--- config.mk ---
export PLATFORM = ihp-sg13g2
export DESIGN_NAME = matmul_sequencer_flat
export DESIGN_NICKNAME = d
export VERILOG_FILES = /design/src/rtl/matmul_pkg.sv /design/src/rtl/matmul_sequencer_if.sv /design/src/rtl/matmul_sequencer_dpu.sv /design/src/rtl/matmul_sequencer.sv /design/src/flat_wrapper.sv
export SDC_FILE = /design/constraint.sdc
export NUM_CORES = 1
export LEC_CHECK = 0
export ABC_AREA = 1
export BUFFER_PORTS_ARGS = -buffer_cell sg13g2_buf_2
export CORE_ASPECT_RATIO = 0.7
export CORE_MARGIN = 25
export CORE_UTILIZATION = 35
export CTS_CLUSTER_SIZE = 7
export DETAILED_ROUTE_END_ITERATION = 8
export PLACE_DENSITY = 0.63
export SYNTH_ARGS = -nofsm -noshare
export SYNTH_HDL_FRONTEND = slang
export SYNTH_SLANG_ARGS = --single-unit
--- constraint.sdc ---
create_clock -name clk -period 3.3 [get_ports clk]
set_clock_uncertainty 0.1 [all_clocks]
set_input_delay 0.66 -clock clk [delete_from_list [all_inputs] [get_ports clk]]
set_output_delay 0.66 -clock clk [all_outputs]
set_load 0.02 [all_outputs]
--- src/rtl/matmul_pkg.sv ---
// Shared definitions for the matrix-multiply sequencer: FSM state encoding,
// product/sum width helpers and the reduction of a full-precision dot
// product to the output element width.
// Build option: define MATMUL_SAT_EN to clamp instead of wrapping.
package matmul_pkg;

    typedef enum logic [2:0] {
        IDLE,
        LOAD,
        STREAM,
        DRAIN,
        WRITE,
        DONE
    } seqState_t;

    // Widths for the default configuration (4-bit A, 8-bit B, 4 features).
    localparam int PROD_WIDTH = 4 + 8;
    localparam int SUM_WIDTH  = PROD_WIDTH + 2;

    function automatic int prodWidth(input int inputWidth, input int weightWidth);
        return inputWidth + weightWidth;
    endfunction

    function automatic int sumWidth(input int inputWidth, input int weightWidth,
                                    input int logFeatures);
        return inputWidth + weightWidth + logFeatures;
    endfunction

    // Reduce a sign-extended full-precision sum to outW bits. The result is
    // returned sign-extended to 64 bits; the caller keeps the low outW bits.
    function automatic logic signed [63:0] reduceSum(input logic signed [63:0] sum,
                                                     input int outW);
`ifdef MATMUL_SAT_EN
        logic signed [63:0] maxV;
        logic signed [63:0] minV;
        maxV = (64'sd1 <<< (outW - 1)) - 64'sd1;
        minV = -(64'sd1 <<< (outW - 1));
        if (sum > maxV) begin
            return maxV;
        end else if (sum < minV) begin
            return minV;
        end
        return sum;
`else
        logic signed [63:0] shifted;
        shifted = sum <<< (64 - outW);
        return shifted >>> (64 - outW);
`endif
    endfunction

endpackage

--- src/rtl/matmul_sequencer_if.sv ---
// Memory and host-control bundle of the matrix-multiply sequencer.
// master: the sequencer. slave: memories plus host control.
interface matmul_sequencer_if #(
    parameter int LOG_BATCH_SIZE      = 3,
    parameter int INPUT_FEATURES      = 4,
    parameter int OUTPUT_FEATURES     = 8,
    parameter int LOG_OUTPUT_FEATURES = 3,
    parameter int INPUT_WIDTH         = 4,
    parameter int WEIGHT_WIDTH        = 8,
    parameter int OUTPUT_WIDTH        = 16
) ();

    logic                                      start;
    logic                                      busy;
    logic                                      done;
    logic [LOG_BATCH_SIZE-1:0]                 inputAddr;
    logic [INPUT_FEATURES*INPUT_WIDTH-1:0]     inputData;
    logic [LOG_OUTPUT_FEATURES-1:0]            weightAddr;
    logic [INPUT_FEATURES*WEIGHT_WIDTH-1:0]    weightData;
    logic [OUTPUT_FEATURES*OUTPUT_WIDTH-1:0]   outputData;
    logic [LOG_BATCH_SIZE-1:0]                 outputAddr;
    logic                                      outputWrEn;

    modport master (
        input  start, inputData, weightData,
        output busy, done, inputAddr, weightAddr, outputData, outputAddr, outputWrEn
    );

    modport slave (
        output start, inputData, weightData,
        input  busy, done, inputAddr, weightAddr, outputData, outputAddr, outputWrEn
    );

endinterface

--- src/rtl/matmul_sequencer_dpu.sv ---
// dot_product_unit: N signed multipliers feeding a full-precision sum,
// registered once (one-cycle latency). The sum is never truncated here.
module dot_product_unit
    import matmul_pkg::*;
#(
    parameter int INPUT_FEATURES     = 4,
    parameter int LOG_INPUT_FEATURES = 2,
    parameter int INPUT_WIDTH        = 4,
    parameter int WEIGHT_WIDTH       = 8,
    localparam int PW = prodWidth(INPUT_WIDTH, WEIGHT_WIDTH),
    localparam int SW = sumWidth(INPUT_WIDTH, WEIGHT_WIDTH, LOG_INPUT_FEATURES)
) (
    input  logic                                   clk,
    input  logic [INPUT_FEATURES*INPUT_WIDTH-1:0]  inputRow,
    input  logic [INPUT_FEATURES*WEIGHT_WIDTH-1:0] weightRow,
    output logic signed [SW-1:0]                   dotSum
);

    logic signed [INPUT_WIDTH-1:0]  aLane [INPUT_FEATURES];
    logic signed [WEIGHT_WIDTH-1:0] wLane [INPUT_FEATURES];
    logic signed [PW-1:0]           prod  [INPUT_FEATURES];
    logic signed [SW-1:0]           sumComb;

    // Split lanes, multiply each pair and accumulate at full width.
    always_comb begin
        sumComb = '0;
        for (int k = 0; k < INPUT_FEATURES; k++) begin
            aLane[k] = inputRow[k*INPUT_WIDTH +: INPUT_WIDTH];
            wLane[k] = weightRow[k*WEIGHT_WIDTH +: WEIGHT_WIDTH];
            prod[k]  = PW'(aLane[k]) * PW'(wLane[k]);
            sumComb  = sumComb + SW'(prod[k]);
        end
    end

    // Output register; pure datapath, validity is tracked by the sequencer.
    always_ff @(posedge clk) begin
        dotSum <= sumComb;
    end

endmodule

--- src/rtl/matmul_sequencer.sv ---
// matmul_sequencer: walks rows of A and rows of B-transpose through the
// dot-product unit, collects one row of C in a row buffer and writes it out.
// Build option: MATMUL_SAT_EN selects saturation instead of wrap when the
// full-precision sum is reduced to OUTPUT_WIDTH (see matmul_pkg).
module matmul_sequencer
    import matmul_pkg::*;
#(
    parameter int BATCH_SIZE          = 8,
    parameter int LOG_BATCH_SIZE      = 3,
    parameter int INPUT_FEATURES      = 4,
    parameter int LOG_INPUT_FEATURES  = 2,
    parameter int OUTPUT_FEATURES     = 8,
    parameter int LOG_OUTPUT_FEATURES = 3,
    parameter int INPUT_WIDTH         = 4,
    parameter int WEIGHT_WIDTH        = 8,
    parameter int OUTPUT_WIDTH        = 16
) (
    input logic                clk,
    input logic                rst,
    matmul_sequencer_if.master bus
);

    localparam int SUM_W = sumWidth(INPUT_WIDTH, WEIGHT_WIDTH, LOG_INPUT_FEATURES);
    localparam logic [LOG_BATCH_SIZE-1:0]      LAST_ROW = LOG_BATCH_SIZE'(BATCH_SIZE - 1);
    localparam logic [LOG_OUTPUT_FEATURES-1:0] LAST_COL = LOG_OUTPUT_FEATURES'(OUTPUT_FEATURES - 1);

    seqState_t                                state;
    seqState_t                                stateNext;
    logic [LOG_BATCH_SIZE-1:0]                rowCnt;
    logic [LOG_OUTPUT_FEATURES-1:0]           colCnt;
    logic                                     drainDone;
    logic                                     busyComb;
    logic                                     doneComb;
    logic                                     wrEnComb;

    logic                                     vld_p0;
    logic                                     vld_p1;
    logic                                     vld_p2;
    logic [LOG_OUTPUT_FEATURES-1:0]           col_p1;
    logic [LOG_OUTPUT_FEATURES-1:0]           col_p2;
    logic signed [SUM_W-1:0]                  dotSum_p2;
    logic signed [63:0]                       sumExt_p2;
    logic signed [OUTPUT_WIDTH-1:0]           elem_p2;
    logic [OUTPUT_FEATURES*OUTPUT_WIDTH-1:0]  rowBuf;

    // State register.
    always_ff @(posedge clk) begin
        if (rst) begin
            state <= IDLE;
        end else begin
            state <= stateNext;
        end
    end

    // Next-state decode and the strobes that follow directly from the state.
    always_comb begin
        stateNext = state;
        busyComb  = 1'b0;
        doneComb  = 1'b0;
        wrEnComb  = 1'b0;
        case (state)
            IDLE: begin
                if (bus.start) begin
                    stateNext = LOAD;
                end
            end
            LOAD: begin
                busyComb  = 1'b1;
                stateNext = STREAM;
            end
            STREAM: begin
                busyComb = 1'b1;
                if (colCnt == LAST_COL) begin
                    stateNext = DRAIN;
                end
            end
            DRAIN: begin
                busyComb = 1'b1;
                if (drainDone) begin
                    stateNext = WRITE;
                end
            end
            WRITE: begin
                busyComb  = 1'b1;
                wrEnComb  = 1'b1;
                stateNext = (rowCnt == LAST_ROW) ? DONE : LOAD;
            end
            DONE: begin
                doneComb  = 1'b1;
                stateNext = IDLE;
            end
            default: begin
                stateNext = IDLE;
            end
        endcase
    end

    // Row, column and drain counters; they move only on FSM transitions.
    always_ff @(posedge clk) begin
        if (rst) begin
            rowCnt    <= '0;
            colCnt    <= '0;
            drainDone <= 1'b0;
        end else begin
            case (state)
                IDLE: begin
                    if (bus.start) begin
                        rowCnt <= '0;
                        colCnt <= '0;
                    end
                end
                LOAD: begin
                    colCnt <= '0;
                end
                STREAM: begin
                    drainDone <= 1'b0;
                    if (colCnt != LAST_COL) begin
                        colCnt <= colCnt + LOG_OUTPUT_FEATURES'(1);
                    end
                end
                DRAIN: begin
                    drainDone <= 1'b1;
                end
                WRITE: begin
                    if (rowCnt != LAST_ROW) begin
                        rowCnt <= rowCnt + LOG_BATCH_SIZE'(1);
                    end
                end
                default: begin
                end
            endcase
        end
    end

    // p0: weight address presented this cycle while streaming.
    assign vld_p0 = (state == STREAM);

    // Valid bits follow the column index down the read and multiply stages.
    always_ff @(posedge clk) begin
        if (rst) begin
            vld_p1 <= 1'b0;
            vld_p2 <= 1'b0;
        end else begin
            vld_p1 <= vld_p0;
            vld_p2 <= vld_p1;
        end
    end

    // Column index tags travel with the data; no reset needed.
    always_ff @(posedge clk) begin
        col_p1 <= colCnt;
        col_p2 <= col_p1;
    end

    // p1 -> p2: memory data in, registered dot product out.
    dot_product_unit #(
        .INPUT_FEATURES     (INPUT_FEATURES),
        .LOG_INPUT_FEATURES (LOG_INPUT_FEATURES),
        .INPUT_WIDTH        (INPUT_WIDTH),
        .WEIGHT_WIDTH       (WEIGHT_WIDTH)
    ) dpu (
        .clk       (clk),
        .inputRow  (bus.inputData),
        .weightRow (bus.weightData),
        .dotSum    (dotSum_p2)
    );

    assign sumExt_p2 = 64'(dotSum_p2);
    assign elem_p2   = OUTPUT_WIDTH'(reduceSum(sumExt_p2, OUTPUT_WIDTH));

    // Row buffer: each valid p2 result overwrites its column slot.
    always_ff @(posedge clk) begin
        if (rst) begin
            rowBuf <= '0;
        end else if (vld_p2) begin
            rowBuf[col_p2*OUTPUT_WIDTH +: OUTPUT_WIDTH] <= elem_p2;
        end
    end

    assign bus.busy       = busyComb;
    assign bus.done       = doneComb;
    assign bus.outputWrEn = wrEnComb;
    assign bus.inputAddr  = rowCnt;
    assign bus.outputAddr = rowCnt;
    assign bus.weightAddr = colCnt;
    assign bus.outputData = rowBuf;

endmodule

--- src/flat_wrapper.sv ---
// flat-port wrapper written by rule: the top's interface ports become plain ports
module matmul_sequencer_flat import matmul_pkg::*;
#(
    parameter int BATCH_SIZE          = 8,
    parameter int LOG_BATCH_SIZE      = 3,
    parameter int INPUT_FEATURES      = 4,
    parameter int LOG_INPUT_FEATURES  = 2,
    parameter int OUTPUT_FEATURES     = 8,
    parameter int LOG_OUTPUT_FEATURES = 3,
    parameter int INPUT_WIDTH         = 4,
    parameter int WEIGHT_WIDTH        = 8,
    parameter int OUTPUT_WIDTH        = 16
)
  (clk, rst, bus_start, bus_inputData, bus_weightData, bus_busy, bus_done, bus_inputAddr, bus_weightAddr, bus_outputData, bus_outputAddr, bus_outputWrEn);
  matmul_sequencer_if #(.LOG_BATCH_SIZE(LOG_BATCH_SIZE), .INPUT_FEATURES(INPUT_FEATURES), .OUTPUT_FEATURES(OUTPUT_FEATURES), .LOG_OUTPUT_FEATURES(LOG_OUTPUT_FEATURES), .INPUT_WIDTH(INPUT_WIDTH), .WEIGHT_WIDTH(WEIGHT_WIDTH), .OUTPUT_WIDTH(OUTPUT_WIDTH)) bus_i ();
  input logic clk;
  input logic rst;
  input wire logic [$bits(bus_i.start)-1:0] bus_start;
  input wire logic [$bits(bus_i.inputData)-1:0] bus_inputData;
  input wire logic [$bits(bus_i.weightData)-1:0] bus_weightData;
  output wire logic [$bits(bus_i.busy)-1:0] bus_busy;
  output wire logic [$bits(bus_i.done)-1:0] bus_done;
  output wire logic [$bits(bus_i.inputAddr)-1:0] bus_inputAddr;
  output wire logic [$bits(bus_i.weightAddr)-1:0] bus_weightAddr;
  output wire logic [$bits(bus_i.outputData)-1:0] bus_outputData;
  output wire logic [$bits(bus_i.outputAddr)-1:0] bus_outputAddr;
  output wire logic [$bits(bus_i.outputWrEn)-1:0] bus_outputWrEn;
  assign bus_i.start = bus_start;
  assign bus_i.inputData = bus_inputData;
  assign bus_i.weightData = bus_weightData;
  assign bus_busy = bus_i.busy;
  assign bus_done = bus_i.done;
  assign bus_inputAddr = bus_i.inputAddr;
  assign bus_weightAddr = bus_i.weightAddr;
  assign bus_outputData = bus_i.outputData;
  assign bus_outputAddr = bus_i.outputAddr;
  assign bus_outputWrEn = bus_i.outputWrEn;
  matmul_sequencer #(.BATCH_SIZE(BATCH_SIZE), .LOG_BATCH_SIZE(LOG_BATCH_SIZE), .INPUT_FEATURES(INPUT_FEATURES), .LOG_INPUT_FEATURES(LOG_INPUT_FEATURES), .OUTPUT_FEATURES(OUTPUT_FEATURES), .LOG_OUTPUT_FEATURES(LOG_OUTPUT_FEATURES), .INPUT_WIDTH(INPUT_WIDTH), .WEIGHT_WIDTH(WEIGHT_WIDTH), .OUTPUT_WIDTH(OUTPUT_WIDTH)) u_core (.clk(clk), .rst(rst), .bus(bus_i));
endmodule
==> impl_metrics.tcl, run 1 <==
set metrics [dict create \
    rsz0062_at_grt "true" \
    place_hpwl_um 43700 \
    gp_congestion 0.539 \
    clk_pin_slew_ns 0.02 \
    fmax_ghz 0.299 \
    end_kind "register" \
    placedInstanceArea_mm2 0.0257 \
    die_w_um 344 \
    die_height_um 256 \
    yosys.area.top_type_share_pct 33.3 \
    synth_area_leaders "dfrbpq_1, xnor2_1, a21oi_1" \
    relSlewSlack_pct 82.8 \
    seqPwrFrac_pct 25.1 \
    area_growth_pct 35.9 \
    multiInputGateArea_mm2 0.0120 \
    max_stage_delay_ns 0.20 \
    fill_cells 3679 \
    io_buffers 190 \
    worst_pin_slew_ns 0.432 \
    comb_power_share_pct 50.2 \
    synth.avg_cell_area_um2 12.7 \
    dieArea_mm2 0.0880 \
    r2r_setup_slack_ns 1.70 \
    cts_inserted_buffers 49 \
    synth_ff_type "dfrbpq_1" \
    synthCells 1668 \
    status "finished with violations" \
    synth_area_mm2 0.0212 \
    vias 11900 \
    drive_above_1_share_pct 16.9 \
    clkLatencyLatePin_ns 0.29 \
    grt_max_degree 17 \
    cp_slowest_cell "xnor2_1" \
    firstDrtPassIters 5 \
    postCtsHoldBufs 0 \
    clk_path_buf_depth 3 \
    seq_area_frac_synth_pct 33.3 \
    r2r_start "u_core.col_p2[2]" \
    drtIter0Drc 433 \
    setup_viol 1 \
    power_uw 11800 \
    drv_fanout 1 \
    track_usage_pct 7.73 \
    rows 54 \
    hold_path.class "register to register" \
    grt_pass1_vias 12100 \
    wirelength_um 52200 \
    worst_slack_ns -0.0435 \
    n_antenna_cell 0 \
    ioPinCount 191 \
    holdPathStages 0 \
    cts_root_buf "buf_16" \
    cts.sinks 144 \
    synth.most_common_cell "nand2_1" \
    seqCellArea_mm2 0.00705 \
    nWellTaps 0 \
    synth_area_leader_cell "dfrbpq_1" \
    grt_pass1_wl_um 80100 \
    irDropWorstVdd_mv 49.0 \
    r2r_cells 8 \
    wire_per_inst_um 21.8 \
    start_kind "input port" \
    startpoint "bus_inputData[8]" \
    r2r-end "u_core.bus.outputData[57]" \
    via_per_inst 5.00 \
    cp_max_fo 5 \
    p_int_uw 7790 \
    violations "max-fanout violations, negative setup slack" \
    synth-seq-cells 144 \
    cpMostUsedCell "buf_1" \
    core_area_mm2 0.0599 \
    grt_antenna_before_repair 0 \
    worst-endpoint-arrival_ns 3.41 \
    swShare_pct 34.2 \
    p_sw_uw 4050 \
    final.period_utilization_pct 101 \
    yosys_warnings 1 \
    ant_nets 0 \
    num-nets-final 2425 \
    finalHoldViolCount 0 \
    post-route-cell-area_mm2 0.0288 \
    yosys-top-cells-count "nand2_1, inv_1, a21oi_1" \
    drc_errors 0 \
    cts_tree "built" \
    crit_path_end "u_core.dpu.dotSum[6]" \
    criticalPathCategory "input port to register" \
    worstPathRequired_ns 3.36 \
    overflow 0 \
    utilization_pct 48.1 \
    yosysUniqueCellTypes 33 \
    finalCriticalPeriod_ns 3.34 \
    htree_levels 5 \
    clkPwrFrac_pct 24.7 \
    cellLeakagePower_uw 2.11 \
    start_util_pct 35.4 \
    drv_slew 0 \
    power_density_mw_per_mm2 412 \
    drv_cap 0 \
]
-- worst max-delay path: cells and delay by family --
kind	cells	cell delay, ns
AO/OA/AOI/OAI	1	0.07
buffers and inverters	11	0.87
AND/OR/NAND/NOR	15	1.15
XOR/XNOR	4	0.65
-- cell families after synthesis --
family          Yosys count  share of synthesized area (%)
simple gates            586                           22.8
compound gates          357                           15.6
buf+inv                 330                           11.1
xor+xnor                250                           17.1
flops                   144                           33.3
other cells               1                         0.0343
-- per-layer routing --
| metal | wire (um) | vias up | global-route usage, % |
|---|---|---|---|
| Metal1 | - | 6594 | - |
| Metal2 | 27100 | 5168 | 17.9 |
| Metal3 | 24200 | 180 | 13.4 |
| Metal4 | 879 | 2 | 0 |
| Metal5 | 19 | - | 0 |
-- layout by cell type, fill, tap and decap left out --
| cell | netlist | layout |
|---|---|---|
| buf_1 | 81 | 405 |
| inv_1 | 210 | 223 |
| buf_2 | 8 | 199 |
| a21oi_1 | 206 | 195 |
| nand2_1 | 225 | 191 |
| xnor2_1 | 177 | 177 |
| dfrbpq_1 | 144 | 144 |
| tiehi | 1 | 144 |
| o21ai_1 | 133 | 133 |
| nor2_1 | 117 | 111 |
| nand2_2 | 49 | 83 |
| xor2_1 | 73 | 73 |
| nand3_1 | 61 | 61 |
| buf_16 | 1 | 51 |
| nor2b_1 | 41 | 41 |
| nand2b_1 | 37 | 36 |
| nor3_1 | 19 | 19 |
| a21oi_2 | 6 | 17 |
| nor2_2 | 9 | 15 |
| and2_1 | 14 | 13 |
| inv_2 | 7 | 10 |
| buf_8 | 13 | 8 |
| a21o_1 | 6 | 6 |
| buf_4 | 5 | 6 |
| a22oi_1 | 5 | 5 |
| nand2b_2 | 4 | 5 |
| or2_1 | 4 | 4 |
| inv_4 | 4 | 3 |
| inv_8 | 1 | 2 |
| or2_2 | 2 | 2 |
| nor2b_2 | 2 | 2 |
| nand4_1 | 2 | 2 |
| and2_2 | 0 | 1 |
| a221oi_1 | 1 | 1 |
-- timing repair --
item / in CTS / in global routing
setup buffers: 10 / 42
pin swaps: 17 / 99
setup endpoints to repair: 5 / 8
gates resized for setup: 11 / 71
-- area by class of cell --
| cell class | instances | area share, % |
|---|---|---|
| multi-input cells | 1193 | 41.7 |
| flip-flops and latches | 144 | 24.5 |
| repair buffers | 620 | 17.8 |
| clock buffers | 49 | 7.72 |
| inverters | 222 | 4.41 |
| tie cells | 144 | 3.63 |
| clock inverters | 16 | 0.303 |
-- metrics by stage --
stage | std cells | setup TNS (ns) | worst slack (ns) | hold WS [ns]
after floorplan | 1811 | 0 | 0.0292 | 0.0836
after global placement | 2272 | -1.49 | -0.298 | 0.0847
after detailed placement | 2272 | -2.60 | -0.447 | 0.0842
after CTS | 2347 | 0 | 0.00232 | 0.0874
after global routing | 2388 | -1.85 | -0.320 | 0.0901
final | 2388 | -0.0435 | -0.0435 | 0.0878
-- worst min-delay path by stage --
stage / startpoint / endpoint / slack, ns
after floorplan: u_core.col_p1[0] / u_core.col_p2[0] / 0.08
after global placement: u_core.col_p1[1] / u_core.col_p2[1] / 0.08
after detailed placement: u_core.col_p1[1] / u_core.col_p2[1] / 0.08
after CTS: u_core.col_p1[1] / u_core.col_p2[1] / 0.09
after global routing: u_core.col_p1[1] / u_core.col_p2[1] / 0.09
final: u_core.col_p1[1] / u_core.col_p2[1] / 0.09
-- power groups by stage --
stage	logic, uW	clock network (uW)	registers (uW)
6_report	5940	2930	2970
5_1_grt	6710	3040	3010
4_1_cts	5650	2950	2990
3_5_place_dp	5590	0	3010
3_3_place_gp	5430	0	3010
2_1_floorplan	4170	0	2850
-- sequential cells by signal (all words and copies together) (netlist names) --
signal                 count
u_core.bus.outputData    112
u_core.dpu.dotSum         14
u_core.bus.inputAddr       3
u_core.bus.weightAddr      3
u_core.col_p1              3
u_core.col_p2              3
u_core.state               3
u_core.drainDone           1
u_core.vld_p1              1
u_core.vld_p2              1
No activity file was read; power rests on OpenSTA's default activity.
==> run 2, diff against run 1 <==
--- a/config.mk
+++ b/config.mk
@@ -5,14 +5,13 @@
 export SDC_FILE = /design/constraint.sdc
 export NUM_CORES = 1
 export LEC_CHECK = 0
-export ABC_AREA = 1
-export BUFFER_PORTS_ARGS = -buffer_cell sg13g2_buf_2
+export BUFFER_PORTS_ARGS = -buffer_cell sg13g2_buf_4
 export CORE_ASPECT_RATIO = 0.7
-export CORE_MARGIN = 25
+export CORE_MARGIN = 24
 export CORE_UTILIZATION = 35
 export CTS_CLUSTER_SIZE = 7
 export DETAILED_ROUTE_END_ITERATION = 8
-export PLACE_DENSITY = 0.63
+export PLACE_DENSITY = 0.62
 export SYNTH_ARGS = -nofsm -noshare
 export SYNTH_HDL_FRONTEND = slang
 export SYNTH_SLANG_ARGS = --single-unit
==> impl_metrics.tcl, run 2 <==
set metrics [dict create \
    r2r_cells 5 \
    synth.most_common_cell "nand2_1" \
    overflow 0 \
    largest_register_ffs 112 \
    synth_area_mm2 0.0252 \
    cts_tree "built" \
    grt_pass1_vias 15800 \
    grt_antenna_before_repair 0 \
    rsz0062_at_grt "true" \
    clk_path_buf_depth 3 \
    clkLatencyLatePin_ns 0.29 \
    track_usage_pct 8.49 \
    synth_area_leaders "dfrbpq_1, nand2_1, xnor2_1" \
    cts.sinks 144 \
    grt_max_degree 17 \
    worstPathRequired_ns 3.35 \
    start_kind "input port" \
    power_uw 10900 \
    synth_xor_area_share_pct 13.4 \
    synth_area_leader_cell "dfrbpq_1" \
    end_kind "register" \
    final_cell_mix "buf_1, nand2_1, a21oi_1, buf_4, xnor2_1" \
    clk_pin_slew_ns 0.02 \
    synth_ff_type "dfrbpq_1" \
    area_growth_pct 39.5 \
    num-nets-final 2935 \
    die_height_um 272 \
    fmax_ghz 0.270 \
    drv_fanout 1 \
    drv_slew 0 \
    worst_slack_ns -0.400 \
    fin_setup_tns_ns -1.55 \
    n_antenna_cell 0 \
    cp_max_fo 4 \
    status "finished with violations" \
    cellLeakagePower_uw 2.40 \
    start_util_pct 35.8 \
    htree_levels 5 \
    grt_pass1_wl_um 103000 \
    finalCriticalPeriod_ns 3.70 \
    hold_path.class "register to register" \
    ant_nets 0 \
    criticalPathCategory "input port to register" \
    final.period_utilization_pct 112 \
    setup_viol 5 \
    yosys_warnings 1 \
    holdPathStages 0 \
    vias 15900 \
    rows 58 \
    yosysUniqueCellTypes 37 \
    cts_root_buf "buf_16" \
    synthCells 2039 \
    seq_area_frac_synth_pct 28.0 \
    drtIter0Drc 947 \
    placedInstanceArea_mm2 0.0318 \
    power_density_mw_per_mm2 310 \
    synth-simple-area-share_pct 29.1 \
    dieArea_mm2 0.100 \
    drv_cap 0 \
    die_w_um 368 \
    yosys.area.top_type_share_pct 28.0 \
    via_per_inst 5.50 \
    final_common_cell "buf_1" \
    firstDrtPassIters 5 \
    hold_ws_ns 0.0918 \
    drc_errors 0 \
    preCtsSetupSlack_ns -0.744 \
    synth_comb_area_leader "simple AND/OR/NAND/NOR gates" \
    wire_per_inst_um 22.8 \
    core_area_mm2 0.0702 \
    post-route-cell-area_mm2 0.0351 \
    worst_pin_slew_ns 0.377 \
    drive_above_1_share_pct 13.0 \
    synth-seq-cells 144 \
    violations "max-fanout violations, negative setup slack" \
    place_hpwl_um 54300 \
    gp_congestion 0.525 \
    relSlewSlack_pct 85.0 \
    wirelength_um 66200 \
    finalHoldViolCount 0 \
    synth.avg_cell_area_um2 12.3 \
    nWellTaps 0 \
    io_buffers 190 \
    postCtsHoldBufs 0 \
    irDropWorstVdd_mv 10.3 \
    synth_compound_area_share_pct 19.1 \
    worst-endpoint-arrival_ns 3.75 \
    synthMuxAreaShare_pct 1.30 \
    ioPinCount 191 \
    cts_inserted_buffers 49 \
    yosys-top-cells-count "nand2_1, a21oi_1, buf_1" \
]
## run 2: per-stage QoR
step                      util (%)  instances
after floorplan                  -       2182
after global placement        45.3       2752
after detailed placement      45.3       2752
after CTS                     49.6       2875
after global routing          50.0       2898
final                         50.0       2898
## run 2: final timing paths
kind	slack, ns	to	startpoint
max	-0.40	u_core.dpu.dotSum[12]	bus_weightData[16]
min	0.09	u_core.col_p2[0]	u_core.col_p1[0]
min reg2reg	0.09	u_core.col_p2[0]	u_core.col_p1[0]
max reg2reg	1.87	u_core.bus.outputData[12]	u_core.vld_p2
## run 2: area by class of cell
type | count | area, um2
inverters | 36 | 196
clock inverters | 16 | 87.1
multi-input cells | 1612 | 15900
clock buffers | 49 | 2220
repair buffers | 897 | 8540
flip-flops and latches | 144 | 7050
tie cells | 144 | 1050
fillers | 4263 | 35100
## run 2: logic make-up after synthesis
family / Yosys count
buffers and inverters: 282
flip-flops: 144
other: 1
AO/OA/AOI/OAI: 485
XOR/XNOR: 232
AND/OR/NAND/NOR: 877
multiplexers: 18
## run 2: where the power goes
| group | switching, uW | internal, uW |
|---|---|---|
| registers | 233 | 2660 |
| logic | 2540 | 2500 |
| clock network | 765 | 2160 |
| total | 3540 | 7320 |
## run 2: critical path: stages
cell and delay (ns):
buf_8 0.06, buf_8 0.07, nand2b_2 0.11, o21ai_1 0.17, xnor2_1 0.14, xnor2_1 0.11
buf_2 0.11, xnor2_1 0.11, buf_1 0.13, or2_1 0.10, nand2_1 0.08, and4_1 0.11
nor4_2 0.17, xnor2_1 0.13, o21ai_1 0.18, buf_1 0.11, nand4_1 0.14, o21ai_1 0.09
buf_2 0.11, a221oi_1 0.07, buf_2 0.11, o21ai_1 0.14, a21o_2 0.16, nand3_1 0.11
buf_1 0.10, o21ai_1 0.05, xnor2_1 0.11
## run 2: what timing repair did
item / CTS / global route
resized for setup: 27 / 23
setup buffers: 58 / 32
pin swaps: 54 / 57
endpoints found under the setup margin: 5 / 8
## run 2: per-layer routing
metal | wire, um | up-vias | track usage, %
Metal1 | - | 8405 | -
Metal2 | 35800 | 7187 | 21.4
Metal3 | 28500 | 350 | 13.3
Metal4 | 1920 | 2 | 0.111
Metal5 | 5 | - | 0
==> run 3, diff against run 2 <==
--- a/config.mk
+++ b/config.mk
@@ -8,10 +8,10 @@
 export BUFFER_PORTS_ARGS = -buffer_cell sg13g2_buf_4
 export CORE_ASPECT_RATIO = 0.7
 export CORE_MARGIN = 24
-export CORE_UTILIZATION = 35
+export CORE_UTILIZATION = 52
 export CTS_CLUSTER_SIZE = 7
 export DETAILED_ROUTE_END_ITERATION = 8
-export PLACE_DENSITY = 0.62
+export PLACE_DENSITY = 0.84
 export SYNTH_ARGS = -nofsm -noshare
 export SYNTH_HDL_FRONTEND = slang
 export SYNTH_SLANG_ARGS = --single-unit
==> impl_metrics.tcl, run 3 (synthesis results as in run 2) <==
set metrics [dict create \
    final_cell_mix "buf_1, nand2_1, a21oi_1, buf_4, xnor2_1" \
    drv_fanout 1 \
    dpl.cell_count 2721 \
    cts_root_buf "buf_8" \
    seqPwrFrac_pct 29.3 \
    routed-wl-metal3_um 28200 \
    clkPwrFrac_pct 21.5 \
    p_sw_uw 3420 \
    cts_inserted_buffers 49 \
    power_density_mw_per_mm2 288 \
    ant_nets 0 \
    grt_pass1_vias 16000 \
    metal2_length_um 35700 \
    ioPinCount 191 \
    instances_no_fill 2885 \
    core_area_mm2 0.0476 \
    die_height_um 232 \
    drtIter0Drc 1331 \
    drc_errors 0 \
    finalHoldViolCount 0 \
    hold_path.class "register to register" \
    grt_max_degree 17 \
    swShare_pct 34.7 \
    worst_slack_ns -0.449 \
    worstPathRequired_ns 3.45 \
    setup_viol 6 \
    drive_above_1_share_pct 12.5 \
    grt_pass1_wl_um 107000 \
    cp_slowest_cell "or3_1" \
    violations "max-fanout violations, negative setup slack" \
    n_antenna_cell 0 \
    wire_per_inst_um 24.3 \
    status "finished with violations" \
    grt_antenna_before_repair 0 \
    end_kind "register" \
    dieArea_mm2 0.0721 \
    firstDrtPassIters 7 \
    drv_cap 0 \
    start_util_pct 52.8 \
    cts.sinks 144 \
    wirelength_um 70100 \
    start_kind "input port" \
    cp_max_fo 5 \
    via_per_inst 5.99 \
    final.period_utilization_pct 114 \
    irDropWorstVdd_mv 34.0 \
    drv_slew 0 \
    io_buffers 190 \
    worst-endpoint-arrival_ns 3.89 \
    area_growth_pct 36.2 \
    vias 17300 \
    rows 48 \
    postCtsHoldBufs 0 \
    track_usage_pct 12.1 \
    clkLatencyLatePin_ns 0.37 \
    htree_levels 5 \
    p_int_uw 6430 \
    wl_metal4_um 6200 \
    gp_congestion 0.565 \
    clk_path_buf_depth 3 \
    num-nets-final 2922 \
    utilization_pct 71.9 \
    worst_pin_slew_ns 0.543 \
    fmax_ghz 0.267 \
    criticalPathCategory "input port to register" \
    cellLeakagePower_uw 1.09 \
    rsz0062_at_grt "true" \
    finalCriticalPeriod_ns 3.75 \
    max_stage_delay_ns 0.21 \
    final_common_cell "buf_1" \
    cpMostUsedCell "buf_1" \
    cts_tree "built" \
    relSlewSlack_pct 78.3 \
    largest_register_ffs 112 \
    place_hpwl_um 54100 \
    clk_pin_slew_ns 0.03 \
    comb_power_share_pct 49.2 \
    nWellTaps 0 \
    die_w_um 311 \
    overflow 0 \
]
==> run 3: cell types whose count changed in the layout (fill, tap and decap cells not counted), sizes merged <==
cell  delta
buf     -13
==> run 3: metal layers <==
metal / GRT usage (%) / share of wire, %
Metal5: 0 / 0.054
Metal2: 31.7 / 51
Metal3: 17.6 / 40
Metal4: 0.813 / 8.8
==> run 3: through the flow <==
step | TNS, ns | hold WS, ns | setup WS, ns | power [uW] | cell area [um2]
global placement | -1.63 | 0.0838 | -0.460 | 7050 | 31500
floorplan | -0.632 | 0.0836 | -0.245 | 5920 | 26600
global route | -2.98 | 0.0808 | -0.629 | 10500 | 34300
detailed placement | -2.66 | 0.0888 | -0.628 | 7270 | 31500
CTS | -0.444 | 0.0808 | -0.124 | 9620 | 33700
finish | -1.59 | 0.0894 | -0.449 | 9850 | 34300
==> run 3: timing repair <==
item,in CTS,in global routing
resized for setup,27,34
pin swaps,64,72
hold endpoints to repair,0,0
setup endpoints to repair,3,8
setup buffers,67,39
==> run 3: power groups by stage <==
stage | sequential (uW) | combinational, uW | clock (uW)
after floorplan | 2690 | 3240 | 0
after global placement | 2910 | 4140 | 0
after detailed placement | 2910 | 4370 | 0
after CTS | 2890 | 4620 | 2120
after global routing | 2910 | 5360 | 2200
final | 2880 | 4850 | 2120
==> run 3: final timing paths <==
kind | startpoint | end | slack, ns | cells after the start
max | bus_weightData[18] | u_core.dpu.dotSum[5] | -0.45 | 32
min | u_core.col_p1[1] | u_core.col_p2[1] | 0.09 | 0
max reg2reg | u_core.vld_p2 | u_core.bus.outputData[73] | 1.73 | 5
min reg2reg | u_core.col_p1[1] | u_core.col_p2[1] | 0.09 | 0
==> run 3: worst max-delay path, delay by kind of cell <==
kind | cells | cell delay (ns)
AO/OA/AOI/OAI | 5 | 0.74
XOR/XNOR | 5 | 0.64
buffers and inverters | 18 | 1.38
AND/OR/NAND/NOR | 4 | 0.43
==> run 3: final cells by class <==
class	count	area, um2
tie cells	144	1050
clock buffers	49	1500
fillers	2224	13400
clock inverters	16	87.1
repair buffers	884	8430
flip-flops and latches	144	7050
inverters	36	196
multi-input cells	1612	16000
